### src/rtl/lpc_target_arbiter_pkg.sv
// Shared definitions for the LPC target arbiter: FSM state encodings,
// default read data and a window-mask helper.
package lpc_target_arbiter_pkg;

  localparam logic [2:0] LPC_ARB_ST_IDLE    = 3'd0;
  localparam logic [2:0] LPC_ARB_ST_DECODE  = 3'd1;
  localparam logic [2:0] LPC_ARB_ST_WR_WAIT = 3'd2;
  localparam logic [2:0] LPC_ARB_ST_RD_WAIT = 3'd3;
  localparam logic [2:0] LPC_ARB_ST_WR_DONE = 3'd4;
  localparam logic [2:0] LPC_ARB_ST_RD_DONE = 3'd5;

  localparam logic [7:0] LPC_ARB_DFLT_RDATA = 8'hFF;

  // Mask selecting the in-window offset bits of a 16-bit I/O address.
  function automatic logic [15:0] win_mask(input int unsigned bits);
    logic [31:0] m;
    m = (32'd1 << bits) - 32'd1;
    return m[15:0];
  endfunction

endpackage

### src/rtl/lpc_addr_decode.sv
// Combinational window decoder: compares the upper address bits against each
// target base and returns a one-hot hit (lowest index wins on overlap).
module lpc_addr_decode
  import lpc_target_arbiter_pkg::*;
#(
  parameter int unsigned           NUM_TGT  = 2,
  parameter logic [16*NUM_TGT-1:0] TGT_BASE = {16'h0FE0, 16'h0080},
  parameter int unsigned           WIN_BITS = 4
) (
  input  logic [15-WIN_BITS:0] addr_hi,
  output logic [NUM_TGT-1:0]   hit,
  output logic                 hit_any
);

  // Priority compare of the address against every window base.
  always_comb begin
    hit     = '0;
    hit_any = 1'b0;
    for (int unsigned k = 0; k < NUM_TGT; k++) begin
      if (!hit_any && (addr_hi == TGT_BASE[16*k+WIN_BITS +: 16-WIN_BITS])) begin
        hit[k]  = 1'b1;
        hit_any = 1'b1;
      end
    end
  end

endmodule

### src/rtl/lpc_target_arbiter.sv
// Shares lpc_periph's single data-provider port between NUM_TGT register
// targets: address window decode, wr/rd handshake sequencing, read data mux,
// and merge of per-target interrupts into one interrupt/irq_num pair.
// Optional feature: define LPC_ARB_TIMEOUT_EN to bound target response time.
module lpc_target_arbiter
  import lpc_target_arbiter_pkg::*;
#(
  parameter int unsigned           NUM_TGT     = 2,
  parameter logic [16*NUM_TGT-1:0] TGT_BASE    = {16'h0FE0, 16'h0080},
  parameter int unsigned           WIN_BITS    = 4,
  parameter int unsigned           TIMEOUT_CYC = 255,
  parameter logic [7:0]            DFLT_RDATA  = LPC_ARB_DFLT_RDATA
) (
  input  logic                   clk_i,
  input  logic                   nrst_i,
  input  logic [15:0]            lpc_addr_i,
  input  logic [7:0]             lpc_wdata_i,
  input  logic                   lpc_data_wr_i,
  output logic                   lpc_wr_done_o,
  input  logic                   lpc_data_req_i,
  output logic                   lpc_data_rd_o,
  output logic [7:0]             lpc_rdata_o,
  output logic [3:0]             irq_num_o,
  output logic                   interrupt_o,
  output logic [15:0]            tgt_addr_o,
  output logic [7:0]             tgt_wdata_o,
  output logic [NUM_TGT-1:0]     tgt_wr_o,
  input  logic [NUM_TGT-1:0]     tgt_wr_done_i,
  output logic [NUM_TGT-1:0]     tgt_rd_o,
  input  logic [NUM_TGT-1:0]     tgt_rd_valid_i,
  input  logic [8*NUM_TGT-1:0]   tgt_rdata_i,
  input  logic [NUM_TGT-1:0]     tgt_irq_i,
  input  logic [4*NUM_TGT-1:0]   tgt_irq_num_i
);

  localparam logic [15:0] WIN_MASK = win_mask(WIN_BITS);

  logic [2:0]         state;
  logic               is_wr;
  logic [NUM_TGT-1:0] sel;
  logic [NUM_TGT-1:0] hit;
  logic               hit_any;
  logic               wr_ack;
  logic               rd_ack;
  logic [7:0]         sel_rdata;
  logic               tmo_hit;
  logic [3:0]         irq_pick;
  logic               irq_found;

  lpc_addr_decode #(
    .NUM_TGT  (NUM_TGT),
    .TGT_BASE (TGT_BASE),
    .WIN_BITS (WIN_BITS)
  ) u_decode (
    .addr_hi (lpc_addr_i[15:WIN_BITS]),
    .hit     (hit),
    .hit_any (hit_any)
  );

  assign wr_ack = |(tgt_wr_done_i & sel);
  assign rd_ack = |(tgt_rd_valid_i & sel);

  // Read data of the selected target; zero when nothing is selected.
  always_comb begin
    sel_rdata = '0;
    for (int unsigned k = 0; k < NUM_TGT; k++) begin
      if (sel[k]) sel_rdata = sel_rdata | tgt_rdata_i[8*k +: 8];
    end
  end

`ifdef LPC_ARB_TIMEOUT_EN
  localparam logic [7:0] TMO_LAST = 8'(TIMEOUT_CYC);
  logic [7:0] tmo_cnt;

  // Response timer: cleared while decoding, counts while waiting on a target.
  always_ff @(posedge clk_i) begin
    if (!nrst_i) begin
      tmo_cnt <= '0;
    end else if (state == LPC_ARB_ST_DECODE) begin
      tmo_cnt <= '0;
    end else if ((state == LPC_ARB_ST_WR_WAIT) || (state == LPC_ARB_ST_RD_WAIT)) begin
      tmo_cnt <= tmo_cnt + 8'd1;
    end
  end

  assign tmo_hit = (tmo_cnt == TMO_LAST);
`else
  assign tmo_hit = 1'b0;
`endif

  // Transaction sequencer: decode, strobe the owning target, report back.
  always_ff @(posedge clk_i) begin
    if (!nrst_i) begin
      state         <= LPC_ARB_ST_IDLE;
      is_wr         <= 1'b0;
      sel           <= '0;
      tgt_wr_o      <= '0;
      tgt_rd_o      <= '0;
      tgt_addr_o    <= '0;
      tgt_wdata_o   <= '0;
      lpc_wr_done_o <= 1'b0;
      lpc_data_rd_o <= 1'b0;
      lpc_rdata_o   <= DFLT_RDATA;
    end else begin
      case (state)
        LPC_ARB_ST_IDLE: begin
          if (lpc_data_wr_i) begin
            is_wr <= 1'b1;
            state <= LPC_ARB_ST_DECODE;
          end else if (lpc_data_req_i) begin
            is_wr <= 1'b0;
            state <= LPC_ARB_ST_DECODE;
          end
        end
        LPC_ARB_ST_DECODE: begin
          if (hit_any) begin
            sel         <= hit;
            tgt_addr_o  <= lpc_addr_i & WIN_MASK;
            tgt_wdata_o <= lpc_wdata_i;
            if (is_wr) begin
              tgt_wr_o <= hit;
              state    <= LPC_ARB_ST_WR_WAIT;
            end else begin
              tgt_rd_o <= hit;
              state    <= LPC_ARB_ST_RD_WAIT;
            end
          end else if (is_wr) begin
            state <= LPC_ARB_ST_WR_DONE;
          end else begin
            lpc_rdata_o <= DFLT_RDATA;
            state       <= LPC_ARB_ST_RD_DONE;
          end
        end
        LPC_ARB_ST_WR_WAIT: begin
          if (!lpc_data_wr_i) begin
            tgt_wr_o <= '0;
            state    <= LPC_ARB_ST_IDLE;
          end else if (wr_ack || tmo_hit) begin
            tgt_wr_o <= '0;
            state    <= LPC_ARB_ST_WR_DONE;
          end
        end
        LPC_ARB_ST_RD_WAIT: begin
          if (!lpc_data_req_i) begin
            tgt_rd_o <= '0;
            state    <= LPC_ARB_ST_IDLE;
          end else if (rd_ack) begin
            tgt_rd_o    <= '0;
            lpc_rdata_o <= sel_rdata;
            state       <= LPC_ARB_ST_RD_DONE;
          end else if (tmo_hit) begin
            tgt_rd_o    <= '0;
            lpc_rdata_o <= DFLT_RDATA;
            state       <= LPC_ARB_ST_RD_DONE;
          end
        end
        LPC_ARB_ST_WR_DONE: begin
          if (!lpc_data_wr_i) begin
            lpc_wr_done_o <= 1'b0;
            state         <= LPC_ARB_ST_IDLE;
          end else begin
            lpc_wr_done_o <= 1'b1;
          end
        end
        LPC_ARB_ST_RD_DONE: begin
          if (!lpc_data_req_i) begin
            lpc_data_rd_o <= 1'b0;
            state         <= LPC_ARB_ST_IDLE;
          end else begin
            lpc_data_rd_o <= 1'b1;
          end
        end
        default: state <= LPC_ARB_ST_IDLE;
      endcase
    end
  end

  // Lowest-index asserting target supplies the IRQ number; otherwise hold.
  always_comb begin
    irq_pick  = irq_num_o;
    irq_found = 1'b0;
    for (int unsigned k = 0; k < NUM_TGT; k++) begin
      if (!irq_found && tgt_irq_i[k]) begin
        irq_pick  = tgt_irq_num_i[4*k +: 4];
        irq_found = 1'b1;
      end
    end
  end

  // Registered interrupt merge, independent of the transaction FSM.
  always_ff @(posedge clk_i) begin
    if (!nrst_i) begin
      interrupt_o <= 1'b0;
      irq_num_o   <= '0;
    end else begin
      interrupt_o <= |tgt_irq_i;
      irq_num_o   <= irq_pick;
    end
  end

endmodule

### config.mk
export PLATFORM = ihp-sg13g2
export DESIGN_NAME = lpc_target_arbiter
export DESIGN_NICKNAME = d
export VERILOG_FILES = /design/src/rtl/lpc_target_arbiter_pkg.sv /design/src/rtl/lpc_addr_decode.sv /design/src/rtl/lpc_target_arbiter.sv
export SDC_FILE = /design/constraint.sdc
export NUM_CORES = 1
export LEC_CHECK = 0
export BUFFER_PORTS_ARGS = -buffer_cell sg13g2_buf_2
export CAP_MARGIN = 20
export CORE_MARGIN = 20
export CORE_UTILIZATION = 53
export DETAILED_ROUTE_END_ITERATION = 8
export PLACE_DENSITY = 0.87
export SETUP_SLACK_MARGIN = 0.15
export SYNTH_ARGS = -nofsm -noshare
export SYNTH_HDL_FRONTEND = slang
export SYNTH_HIERARCHICAL = 1
export SYNTH_SLANG_ARGS = --single-unit
### constraint.sdc
create_clock -name clk_i -period 3.7 [get_ports clk_i]
set_clock_uncertainty 0.1 [all_clocks]
set_input_delay 0.74 -clock clk_i [delete_from_list [all_inputs] [get_ports clk_i]]
set_output_delay 0.74 -clock clk_i [all_outputs]
set_load 0.005 [all_outputs]
* Word level (Yosys, flattened, before mapping)
Cells that the tools add are included.
** Cells by class
- Equality and inequality tests :: 18
- Multiplexer cells :: 39
- Bitwise logic cells :: 3
- Reduce and logical (&&, ||, !) cells :: 18
** Operator list (number)
- $mux 8 :: 6
- $mux 3 :: 9
- $pmux 3 s6 :: 1
- $mux 2 :: 8
- $ne 2x2->1 const B :: 8
- $pmux 8 s2 :: 1
- $eq 12x4->1 const B :: 1
- $eq 12x8->1 const B :: 1
- $mux 1 :: 10
- $reduce_and 5->1 :: 2
- $ne 3x3->1 const B :: 3
- $mux 4 :: 2
- $or 8x8->8 :: 1
- $pmux 2 s2 :: 2
- $reduce_and 4->1 :: 2
- $reduce_bool 2->1 :: 4
- $eq 3x2->1 const B :: 2
- $eq 3x3->1 const B :: 2
- $reduce_or 2->1 :: 3
- $and 2x2->2 :: 2
- $reduce_and 2->1 :: 2
- $eq 3x1->1 const B :: 1
- $logic_not 3->1 :: 1
- $logic_and 1x1->1 :: 2
- $logic_not 1->1 :: 2
** Storage, ports and cells
- Register bits after elaboration :: 37
- Input bits :: 58
- Output and inout bits :: 43
- Word-level logic and storage cells :: 90

* Longest topological paths before layout
Gate-level depths: netlist (run 1).
- Depth in word-level cells :: 8
- Gate-level depth with buffers :: 9
- Gate-level depth less buffers :: 7

* Hierarchy
Netlist (run 1), hierarchy kept.
** By module, submodules not included
- lpc_target_arbiter :: times used 1, cells an instance 232, area each 3706.4 um^2, sequential area each 1812.6 um^2
- lpc_addr_decode :: times used 1, cells an instance 12, area each 103.4 um^2, sequential area each 0.0 um^2

* Worst setup path before layout (run 1)
Ideal clock, no wire load.
- Path type :: input-to-reg
- From :: input lpc_addr_i[10]
- To :: register tgt_wr_o[0]
- Library setup time :: 138 ps
- Arrival :: 1700 ps
- Required time :: 3462 ps
- Slack :: 1762 ps
- Stages on the path :: 8
- Path buffers :: 1
- Path through :: and4_1 nand3_1 a21oi_1 nor2b_1 buf_2 nand4_1 and2_1 a221oi_1
** Between the ends
- Longest elaborated chain between the ends :: 7
- Elaborated cells on any way between the ends :: 11
- Classes of those cells :: eq/ne: 3; mux: 5; reduce/logical: 3
** RTL lines
- start: declaration :: RTL line lpc_target_arbiter.sv:16 : input logic [15:0] lpc_addr_i,
- $eq 12x4->1 :: RTL line lpc_addr_decode.sv:20 : if (!hit_any && (addr_hi == TGT_BASE[16*k+WIN_BITS +: 16-WIN_BITS])) begin
- $mux 1 :: RTL line lpc_addr_decode.sv:20
- $logic_not 1->1 :: RTL line lpc_addr_decode.sv:20
- $logic_and 1x1->1 :: RTL line lpc_addr_decode.sv:20
- $mux 1 (*) :: RTL line lpc_addr_decode.sv:20
- via hit_any :: RTL line lpc_target_arbiter.sv:42 : logic hit_any;
- $ne 2x2->1 (no source line) (*)
- $reduce_and 4->1 (no source line) (*)
- end signal: assignment :: RTL line lpc_target_arbiter.sv:121 : tgt_wr_o <= hit;
- end: declaration :: RTL line lpc_target_arbiter.sv:27 : output logic [NUM_TGT-1:0] tgt_wr_o,
Mark *: on every way through the listed nets, which the timed path passes. The rest lies on a longest branch. The select of a mux whose other input is x is not followed.
A chain may end at the register's enable or synchronous reset.

* Worst setup path in the final report (run 1)
- From :: input lpc_addr_i[12]
- To :: register tgt_rd_o[0]
** Between the ends
- Longest elaborated chain between the ends :: 7
- Elaborated cells on any way between the ends :: 11
- Classes of those cells :: eq/ne: 3; mux: 5; reduce/logical: 3
** RTL lines
- $eq 12x4->1 :: RTL line lpc_addr_decode.sv:20
- $mux 1 :: RTL line lpc_addr_decode.sv:20
- $logic_not 1->1 :: RTL line lpc_addr_decode.sv:20
- $logic_and 1x1->1 :: RTL line lpc_addr_decode.sv:20
- $mux 1 (*) :: RTL line lpc_addr_decode.sv:20
- via hit_any :: RTL line lpc_target_arbiter.sv:42
- $ne 2x2->1 (no source line) (*)
- $reduce_and 4->1 (no source line) (*)
- end signal: assignment :: RTL line lpc_target_arbiter.sv:124 : tgt_rd_o <= hit;
- end: declaration :: RTL line lpc_target_arbiter.sv:29 : output logic [NUM_TGT-1:0] tgt_rd_o,
Marks and branches as above.

==> results.json, run 1 <==
{
  "cts_made_buffers": 9,
  "worstPathRequired_ns": 3.69,
  "clk_latency_ns": 0.22,
  "clock_sinks": 37,
  "drv_fanout": 0,
  "yosys.area.top_type": "dfrbpq_1",
  "fillCellCount": 315,
  "worstSetupEndpointType": "flop",
  "hold_violations": 0,
  "regArea_mm2": 0.00181,
  "core.rowCount": 21,
  "period_needed_ns": 2.10,
  "drc": 0,
  "synthFlopType": "dfrbpq_1",
  "whs_ns": 0.201,
  "syn_area_mm2": 0.00381,
  "grt_pass1_vias": 1997,
  "cts_tree": "built",
  "synthTopCellsByCount": "37 x dfrbpq_1, 30 x nand2_1, 20 x a21oi_1",
  "cp.arrival_ns": 2.10,
  "status": "finished clean",
  "post_cts_resized": 0,
  "die_width_um": 125,
  "routabilityCongestion": 0.591,
  "start_kind": "primary input",
  "dpl.hpwl_um": 7550,
  "core_mm2": 0.00671,
  "tns_ns": 0,
  "io_buffers": 88,
  "wl_um": 8970,
  "p_leak_uw": 0.137,
  "final_nets": 438,
  "worst_slew_margin_rel_pct": 78.9,
  "wl_per_cell_um": 23.5,
  "maxCapViolCount": 0,
  "die_area_mm2": 0.0156,
  "power.density_mw_per_mm2": 199,
  "die_y_um": 125,
  "critPathKind": "in -> reg",
  "path_max_fanout": 8,
  "clock.fmax_mhz": 475,
  "min_path_type": "reg -> reg",
  "multiInputGateArea_mm2": 0.00168,
  "clkTransAtPathRegs_ns": 0.04,
  "grt_util_all_layers_pct": 7.73,
  "synthesis.instances": 244,
  "post_drt_via_cell_ratio": 5.24,
  "yosys_warnings": 4,
  "grt_pass1_wl_um": 13200,
  "grt.overflow.total": 0,
  "synthToLayoutAreaGrowth_pct": 30.3,
  "synth_area_per_cell_um2": 15.6,
  "rsz0062_at_grt": "false",
  "yosysSeqAreaShare_pct": 47.6,
  "setup_viol": 0,
  "synth.most_common_cell": "dfrbpq_1",
  "peakVddDrop_mv": 2.92,
  "nWellTaps": 0,
  "start_util_pct": 56.8,
  "drive_gt1_share_pct": 26.2,
  "hold_buffers": 0,
  "final_antenna_net_count": 0,
  "layout_worst_path_cycle_share_pct": 56.9,
  "clockBufferDepth": 2,
  "ios": 101,
  "grt_max_degree": 9,
  "num_vias": 1996,
  "cts_max_level": 3,
  "final-max-slew-violation-count": 0,
  "drtPass1Iterations": 4,
  "diodes": 0,
  "synth-seq-cells": 37,
  "yosys.area.top_type_share_pct": 47.6,
  "cts_setup_buffers": 0,
  "antenna_found_initial": 0,
  "cts_root_buf": "buf_4",
  "tightest_slew_ns": 0.528,
  "drtIter0Drc": 153,
  "synthTopCellsByArea": "dfrbpq_1 48%, mux2_1 6.7%, nand2_1 5.7%, a21oi_1 4.8%, nand2b_1 4.5%",
  "yosysUniqueCellTypes": 28
}
worst paths after layout:
kind,from,end,slack [ns],cells after the start
setup reg to reg,state[0]$_SDFFE_PN0P_,tgt_rd_o[0]$_SDFFE_PN0P_,2.33,5
hold / removal,tgt_wdata_o[3]$_SDFFE_PN0P_,tgt_wdata_o[3]$_SDFFE_PN0P_,0.20,2
hold reg to reg,tgt_wdata_o[3]$_SDFFE_PN0P_,tgt_wdata_o[3]$_SDFFE_PN0P_,0.20,2
setup / recovery,lpc_addr_i[12],tgt_rd_o[0]$_SDFFE_PN0P_,1.60,9
sequential cells by signal (all words and copies together) (netlist names):
register,flops
lpc_rdata_o,8
tgt_wdata_o,8
irq_num_o,4
tgt_addr_o,4
state,3
sel,2
tgt_rd_o,2
tgt_wr_o,2
interrupt_o,1
is_wr,1
lpc_data_rd_o,1
lpc_wr_done_o,1
power breakdown:
part           internal, uW  switching, uW  total (uW)
clock                  91.5           92.4         184
combinational           104            112         217
sequential              564           23.4         587
total                   759            228         988
kinds of logic (layout without fill, tap and decap cells):
family | count (synthesis) | count (layout) | synth area share [%]
simple gates | 108 | 108 | 24.8
compound gates | 47 | 47 | 12.5
flops | 37 | 37 | 47.6
mux | 14 | 14 | 6.67
other cells | 2 | 49 | 0.381
buf+inv | 36 | 126 | 8.05
per-layer routing:
layer	GRT usage [%]	up-vias	routed length, um
Metal1	-	1086	-
Metal2	19.7	874	4740
Metal3	12.2	34	4090
Metal4	0	2	127
Metal5	0	-	13
critical path, cell delays in order:
cell      delay, ns
buf_2          0.06
nor2_1         0.06
nand4_1        0.19
a21oi_1        0.22
nor2b_1        0.24
buf_1          0.21
nand3_1        0.19
nand2b_1       0.13
a21oi_1        0.07
metrics by stage:
stage	instances	setup WS (ns)	power (uW)	area, um2	utilization (%)
detailed placement	369	1.38	805	4820	71.8
floorplan	291	1.76	766	4150	-
finish	381	1.60	988	4960	74.0
global placement	369	1.45	800	4820	71.8
CTS	381	1.61	989	4960	74.0
global route	381	1.47	1030	4960	74.0
cells in the final DEF (no fill, tap or decap), drive strengths merged:
master | netlist | final
o21ai | 10 | 10
and4 | 1 | 1
a22oi | 11 | 11
tielo | 1 | 12
a21oi | 20 | 20
dfrbpq | 37 | 37
and3 | 3 | 3
nor2b | 7 | 7
mux2 | 14 | 14
nor4 | 2 | 2
nor2 | 12 | 12
and2 | 4 | 4
a221oi | 5 | 5
nor3 | 5 | 5
buf | 28 | 115
a21o | 1 | 1
tiehi | 1 | 37
nand2 | 31 | 31
nand2b | 19 | 19
nand4 | 5 | 5
inv | 8 | 11
nand3 | 19 | 19
layout make-up:
class                      count  area share, %
multi-input combinational    169           33.8
timing repair buffer         106           18.7
clock buffer                   9           2.63
inverter                       8          0.877
clock inverter                 3          0.329
sequential                    37           36.5
tie                           49           7.16
No activity file was read; power rests on OpenSTA's default activity.
==> inputs of run 2 (changes only) <==
- ABC_AREA: unset -> 1
- CORE_UTILIZATION: 53 -> 49
- PLACE_DENSITY: 0.87 -> 0.82
- clock period: 3.7 -> 2 ns (I/O delays scaled with it)
==> run 2 against run 1 <==
Combinational power increased by 38%. Via count is 1.1% lower. Die area rose by 4.4%. Cell count grew 9.7%. Sequential cell count is the same. Clock power up 84%. Wire length fell by 4.3%. Register-to-register slack lost 1.8 ns. Non-clock buffer count decreased by 4. Core utilization shrank 5.1 points. Total power grew 78%.
==> results.json, run 2 <==
{
  "final_area_mm2": 0.00498,
  "grt.overflow.total": 0,
  "p_leak_uw": 0.164,
  "synthTopCellsByCount": "59 x nand2_1, 37 x dfrbpq_1, 34 x nand3_1",
  "clock_sinks": 37,
  "routabilityCongestion": 0.547,
  "critPathMostFrequentCell": "nand2_2",
  "clk_latency_ns": 0.22,
  "grt-busiest-layer": "Metal2",
  "layout_common_cells": "88 x buf_2, 59 x nand2_1, 37 x dfrbpq_1, 37 x tiehi, 34 x nand3_1",
  "status": "finished clean",
  "cp.arrival_ns": 1.41,
  "post_cts_resized": 0,
  "grt_pass1_wl_um": 13200,
  "worstSetupEndpointType": "flop",
  "synth_area_per_cell_um2": 13.5,
  "layout_worst_path_cycle_share_pct": 71.0,
  "grtUsagemetal3_pct": 10.5,
  "post-route-util_pct": 68.9,
  "grt_pass1_vias": 2036,
  "p_switching_uw": 364,
  "peakVddDrop_mv": 3.62,
  "tns_ns": 0,
  "yosys.area.top_type": "dfrbpq_1",
  "synthToLayoutAreaGrowth_pct": 32.7,
  "swShare_pct": 20.7,
  "synth.most_common_cell": "nand2_1",
  "clock.fmax_mhz": 704,
  "power.internal_uw": 1390,
  "diodes": 0,
  "die_y_um": 128,
  "seq_power_share_pct": 63.7,
  "use_metal4_pct": 0,
  "cts_made_buffers": 9,
  "tightest_slew_ns": 0.215,
  "grt_max_degree": 9,
  "crit_family": "simple AND/OR/NAND/NOR gates",
  "min_path_type": "reg -> reg",
  "period_needed_ns": 1.42,
  "layout_commonest_cell": "buf_2",
  "metal2_usage_pct": 20.2,
  "final-max-slew-violation-count": 0,
  "yosysSeqAreaShare_pct": 48.3,
  "worst_slew_margin_rel_pct": 91.4,
  "yosys.area.top_type_share_pct": 48.3,
  "core.rowCount": 22,
  "synthesis.instances": 278,
  "drive_gt1_share_pct": 27.0,
  "synthTopCellsByArea": "dfrbpq_1 48%, nand2_1 11%, nand3_1 8.2%, a21oi_1 6.0%, nor2_1 4.4%",
  "start_kind": "flop",
  "post_drt_via_cell_ratio": 4.72,
  "yosysUniqueCellTypes": 21,
  "critical_path.cell_chain": "inv_4, nand3_1, nor2b_2, nand2_2, nand2_2, buf_1, nand2_2, nand2_1, nand3_1",
  "drtPass1Iterations": 4,
  "final_antenna_net_count": 0,
  "hold_buffers": 0,
  "grt_util_all_layers_pct": 7.35,
  "cts_setup_buffers": 0,
  "power_frac_clock_pct": 19.2,
  "rsz0062_at_grt": "false",
  "drc": 0,
  "cts_tree": "built",
  "syn_area_mm2": 0.00375,
  "clkTransAtPathRegs_ns": 0.04,
  "cts_max_level": 3,
  "drv_fanout": 0,
  "wl_um": 8580,
  "place_area_mm2": 0.00483,
  "die_width_um": 128,
  "critPathKind": "reg -> reg",
  "slowest_delay_ns": 0.24,
  "start_util_pct": 51.9,
  "final_nets": 475,
  "path_buf_inv": 2,
  "largestRegisters": "lpc_rdata_o: 8 flops, tgt_wdata_o: 8 flops",
  "drtIter0Drc": 93,
  "worstPathRequired_ns": 1.99,
  "num_vias": 1974,
  "die_area_mm2": 0.0163,
  "core_mm2": 0.00722,
  "dpl.hpwl_um": 7350,
  "whs_ns": 0.189,
  "hold_violations": 0,
  "cp_slowest_cell": "dfrbpq_1",
  "setup_viol": 0,
  "power.density_mw_per_mm2": 353,
  "nWellTaps": 0,
  "synth-seq-cells": 37,
  "cts_root_buf": "buf_4",
  "ios": 101,
  "io_buffers": 88,
  "yosys_warnings": 4,
  "antenna_found_initial": 0,
  "synthFlopType": "dfrbpq_1",
  "path_max_fanout": 8,
  "wl_per_cell_um": 20.5,
  "combPwrFrac_pct": 17.1,
  "clockBufferDepth": 2,
  "maxCapViolCount": 0
}
[run 2: changes by cell type in the layout (fill, tap and decap cells not counted), sizes merged, moves of 5 or more]
cell,delta
nand2,+34
o21ai,+6
nand2b,-12
a22oi,-10
a21oi,+5
mux2,-14
inv,+26
nor2,+14
nand3,+15
nand4,-5
[run 2: cell families (layout without fill, tap and decap cells)]
family	after synthesis	after routing	share of synthesized area, %
simple gates	139	139	30.2
flops	37	37	48.3
buf+inv	55	148	9.77
compound gates	45	45	11.4
other cells	2	49	0.387
[run 2: path summary, 6_finish.rpt]
check | slack, ns | startpoint | end | depth (start not counted)
worst min register to register | 0.19 | tgt_addr_o[1]$_SDFFE_PN0P_ | tgt_addr_o[1]$_SDFFE_PN0P_ | 2
worst min-delay path | 0.19 | tgt_addr_o[1]$_SDFFE_PN0P_ | tgt_addr_o[1]$_SDFFE_PN0P_ | 2
worst max register to register | 0.58 | state[2]$_SDFFE_PN0P_ | lpc_rdata_o[7]$_SDFFE_PN1P_ | 9
worst max-delay path | 0.58 | state[2]$_SDFFE_PN0P_ | lpc_rdata_o[7]$_SDFFE_PN1P_ | 9
[run 2: per-layer routing]
layer   vias to the layer above  wire [um]
Metal5                        -          0
Metal4                        0        119
Metal3                       22       3440
Metal2                      817       5030
Metal1                     1135          -
[run 2: worst register-to-register path: cells and delay by family (launching register included)]
family                 cells  stage delay (ns)
buffers and inverters      2             0.19
AND/OR/NAND/NOR            7             0.75
flip-flops                 1             0.24
[run 2: final cells by class]
class / instances / area (um2)
multi-input cells: 184 / 1560
repair buffers: 102 / 900
flip-flops and latches: 37 / 1810
clock buffers: 9 / 131
clock inverters: 3 / 16.3
inverters: 34 / 207
tie cells: 49 / 356
fillers: 390 / 2240
[run 2: power by group through the flow]
stage	clock network, uW	registers [uW]	logic, uW
global route	377	1120	339
CTS	348	1120	301
floorplan	0	1130	172
global placement	0	1130	291
detailed placement	0	1130	300
finish	338	1120	300
[run 2: per-stage QoR]
stage	total power, uW	std cells	setup WS (ns)
after floorplan	1300	325	0.667
after global placement	1420	406	0.445
after detailed placement	1430	406	0.375
after CTS	1770	418	0.570
after global routing	1840	418	0.450
final	1760	418	0.580
==> inputs of run 3 (changes only) <==
- ABC_AREA: 1 -> 0
- CORE_UTILIZATION: 49 -> 44
- PLACE_DENSITY: 0.82 -> 0.77
- clock period: 2 -> 1.2 ns (I/O delays scaled with it)
==> run 3 against run 2 <==
The flow now finishes with violations (setup timing). Total power is 86% higher. Non-clock buffer count is 36 higher. Core utilization is 0.52 points lower. Critical path depth is 1 lower. Setup slack worse by 0.63 ns. Critical endpoint is now tgt_wr_o[1]$_SDFFE_PN0P_. Largest cell class unchanged. Largest power group unchanged.
==> results.json, run 3 (same netlist as run 1, synthesis figures left out) <==
{
  "worst_slew_margin_rel_pct": 89.4,
  "drive_gt1_share_pct": 33.2,
  "drtIter0Drc": 111,
  "slowest_delay_ns": 0.17,
  "cp.arrival_ns": 1.23,
  "grt.overflow.total": 0,
  "power.density_mw_per_mm2": 595,
  "cts_max_level": 3,
  "wl_metal3_um": 3780,
  "clock.fmax_mhz": 799,
  "highest_layer": "Metal5",
  "tightest_slew_ns": 0.265,
  "worstPathRequired_ns": 1.18,
  "fin_ws_ns": -0.0521,
  "path_max_fanout": 4,
  "layout_commonest_cell": "buf_2",
  "wl_metal2_um": 5390,
  "ios": 101,
  "crit_family": "simple AND/OR/NAND/NOR gates",
  "die_y_um": 133,
  "worstSetupEndpointType": "flop",
  "dpl.hpwl_um": 7550,
  "start_util_pct": 47.3,
  "grt_util_all_layers_pct": 7.46,
  "grt_max_degree": 9,
  "final_nets": 470,
  "cts_tree": "built",
  "wl_per_cell_um": 22.9,
  "critical_path.cell_chain": "buf_16, and4_1, nand3_1, a21oi_2, nor2b_2, nand4_1, buf_1, a221oi_1",
  "hold_violations": 0,
  "layout_worst_path_cycle_share_pct": 104,
  "layout_common_cells": "92 x buf_2, 37 x tiehi, 35 x dfrbpq_1",
  "drtPass1Iterations": 4,
  "core_mm2": 0.00805,
  "setup_viol": 20,
  "post_drt_via_cell_ratio": 5.16,
  "routabilityCongestion": 0.544,
  "hold_buffers": 0,
  "final-max-slew-violation-count": 0,
  "drv_fanout": 0,
  "core.rowCount": 23,
  "nWellTaps": 0,
  "wl_um": 9470,
  "grt_pass1_wl_um": 14400,
  "synthToLayoutAreaGrowth_pct": 44.6,
  "tns_ns": -0.378,
  "die_width_um": 133,
  "status": "finished, violations left",
  "die_area_mm2": 0.0177,
  "num_vias": 2133,
  "fillCellCount": 417,
  "diodes": 0,
  "drc": 0,
  "dr_wl_metal4_um": 291,
  "cts_made_buffers": 9,
  "cts_root_buf": "buf_4",
  "cp_slowest_cell": "nor2b_2",
  "violations": "setup timing",
  "maxCapViolCount": 0,
  "whs_ns": 0.0945,
  "path_buf_inv": 2,
  "post-place-ws_ns": -0.308,
  "clk_latency_ns": 0.22,
  "rsz0062_at_grt": "true",
  "start_kind": "primary input",
  "largestRegisters": "lpc_rdata_o: 8 flops, tgt_wdata_o: 8 flops",
  "clock_sinks": 37,
  "peakVddDrop_mv": 6.19,
  "grt_pass1_vias": 2205,
  "p_leak_uw": 0.189,
  "clkTransAtPathRegs_ns": 0.04,
  "antenna_found_initial": 0,
  "clockBufferDepth": 2,
  "critPathKind": "in -> reg",
  "io_buffers": 88,
  "post-route-util_pct": 68.4,
  "min_path_type": "in -> reg",
  "period_needed_ns": 1.25,
  "final_antenna_net_count": 0
}
[run 3: cell types whose count changed in the layout (fill, tap and decap cells not counted), sizes merged, moves of 4 or more]
cell and delta:
nand2b +12, a22oi +10, nor2 -14, buf +36, and2 +4, nand2 -34
nand3 -15, nor3 +4, a21oi -5, o21ai -6, inv -26, mux2 +14
nand4 +5
[run 3: timing repair]
action | in CTS | in global routing
pin swaps | 18 | 6
setup endpoints to repair | 29 | 30
setup buffers | 10 | 5
resized for setup | 30 | 8
[run 3: power by group]
group	total (uW)	internal (uW)	switching (uW)
logic	913	486	427
registers	1800	1740	56.4
clock network	565	282	283
total	3280	2510	766
[run 3: worst register-to-register path, stage by stage (launching register included)]
cell and delay, ns:
dfrbpq_2 0.20, nor2b_1 0.24, buf_2 0.16, nand2_2 0.09, buf_2 0.11, nand2_1 0.05
a21oi_1 0.07
[run 3: worst paths after layout]
kind | from | to | cells after the start | slack, ns
worst max register to register | state[0]$_SDFFE_PN0P_ | tgt_wdata_o[0]$_SDFFE_PN0P_ | 6 | 0.06
worst min-delay path | lpc_wdata_i[1] | tgt_wdata_o[1]$_SDFFE_PN0P_ | 3 | 0.09
worst min register to register | tgt_addr_o[0]$_SDFFE_PN0P_ | tgt_addr_o[0]$_SDFFE_PN0P_ | 2 | 0.20
worst max-delay path | lpc_addr_i[9] | tgt_wr_o[1]$_SDFFE_PN0P_ | 8 | -0.05
[run 3: final cells by class]
type | count | area [um2] | share of cell area, %
clock buffers | 9 | 131 | 2.37
repair buffers | 138 | 1380 | 25.0
flip-flops and latches | 37 | 1820 | 33.0
multi-input cells | 169 | 1770 | 32.1
tie cells | 49 | 356 | 6.45
inverters | 8 | 43.5 | 0.790
clock inverters | 3 | 16.3 | 0.296
[run 3: through the flow]
stage	area (um2)	total power, uW	std cells
2_1_floorplan	4160	2360	291
3_3_place_gp	5000	2570	386
3_5_place_dp	5000	2570	386
4_1_cts	5420	3220	408
5_1_grt	5510	3420	413
6_report	5510	3280	413
[run 3: per-layer routing]
layer,track usage (%),up-vias
Metal1,-,1155
Metal2,20.7,924
Metal3,10.5,52
Metal4,0,2
Metal5,0,-
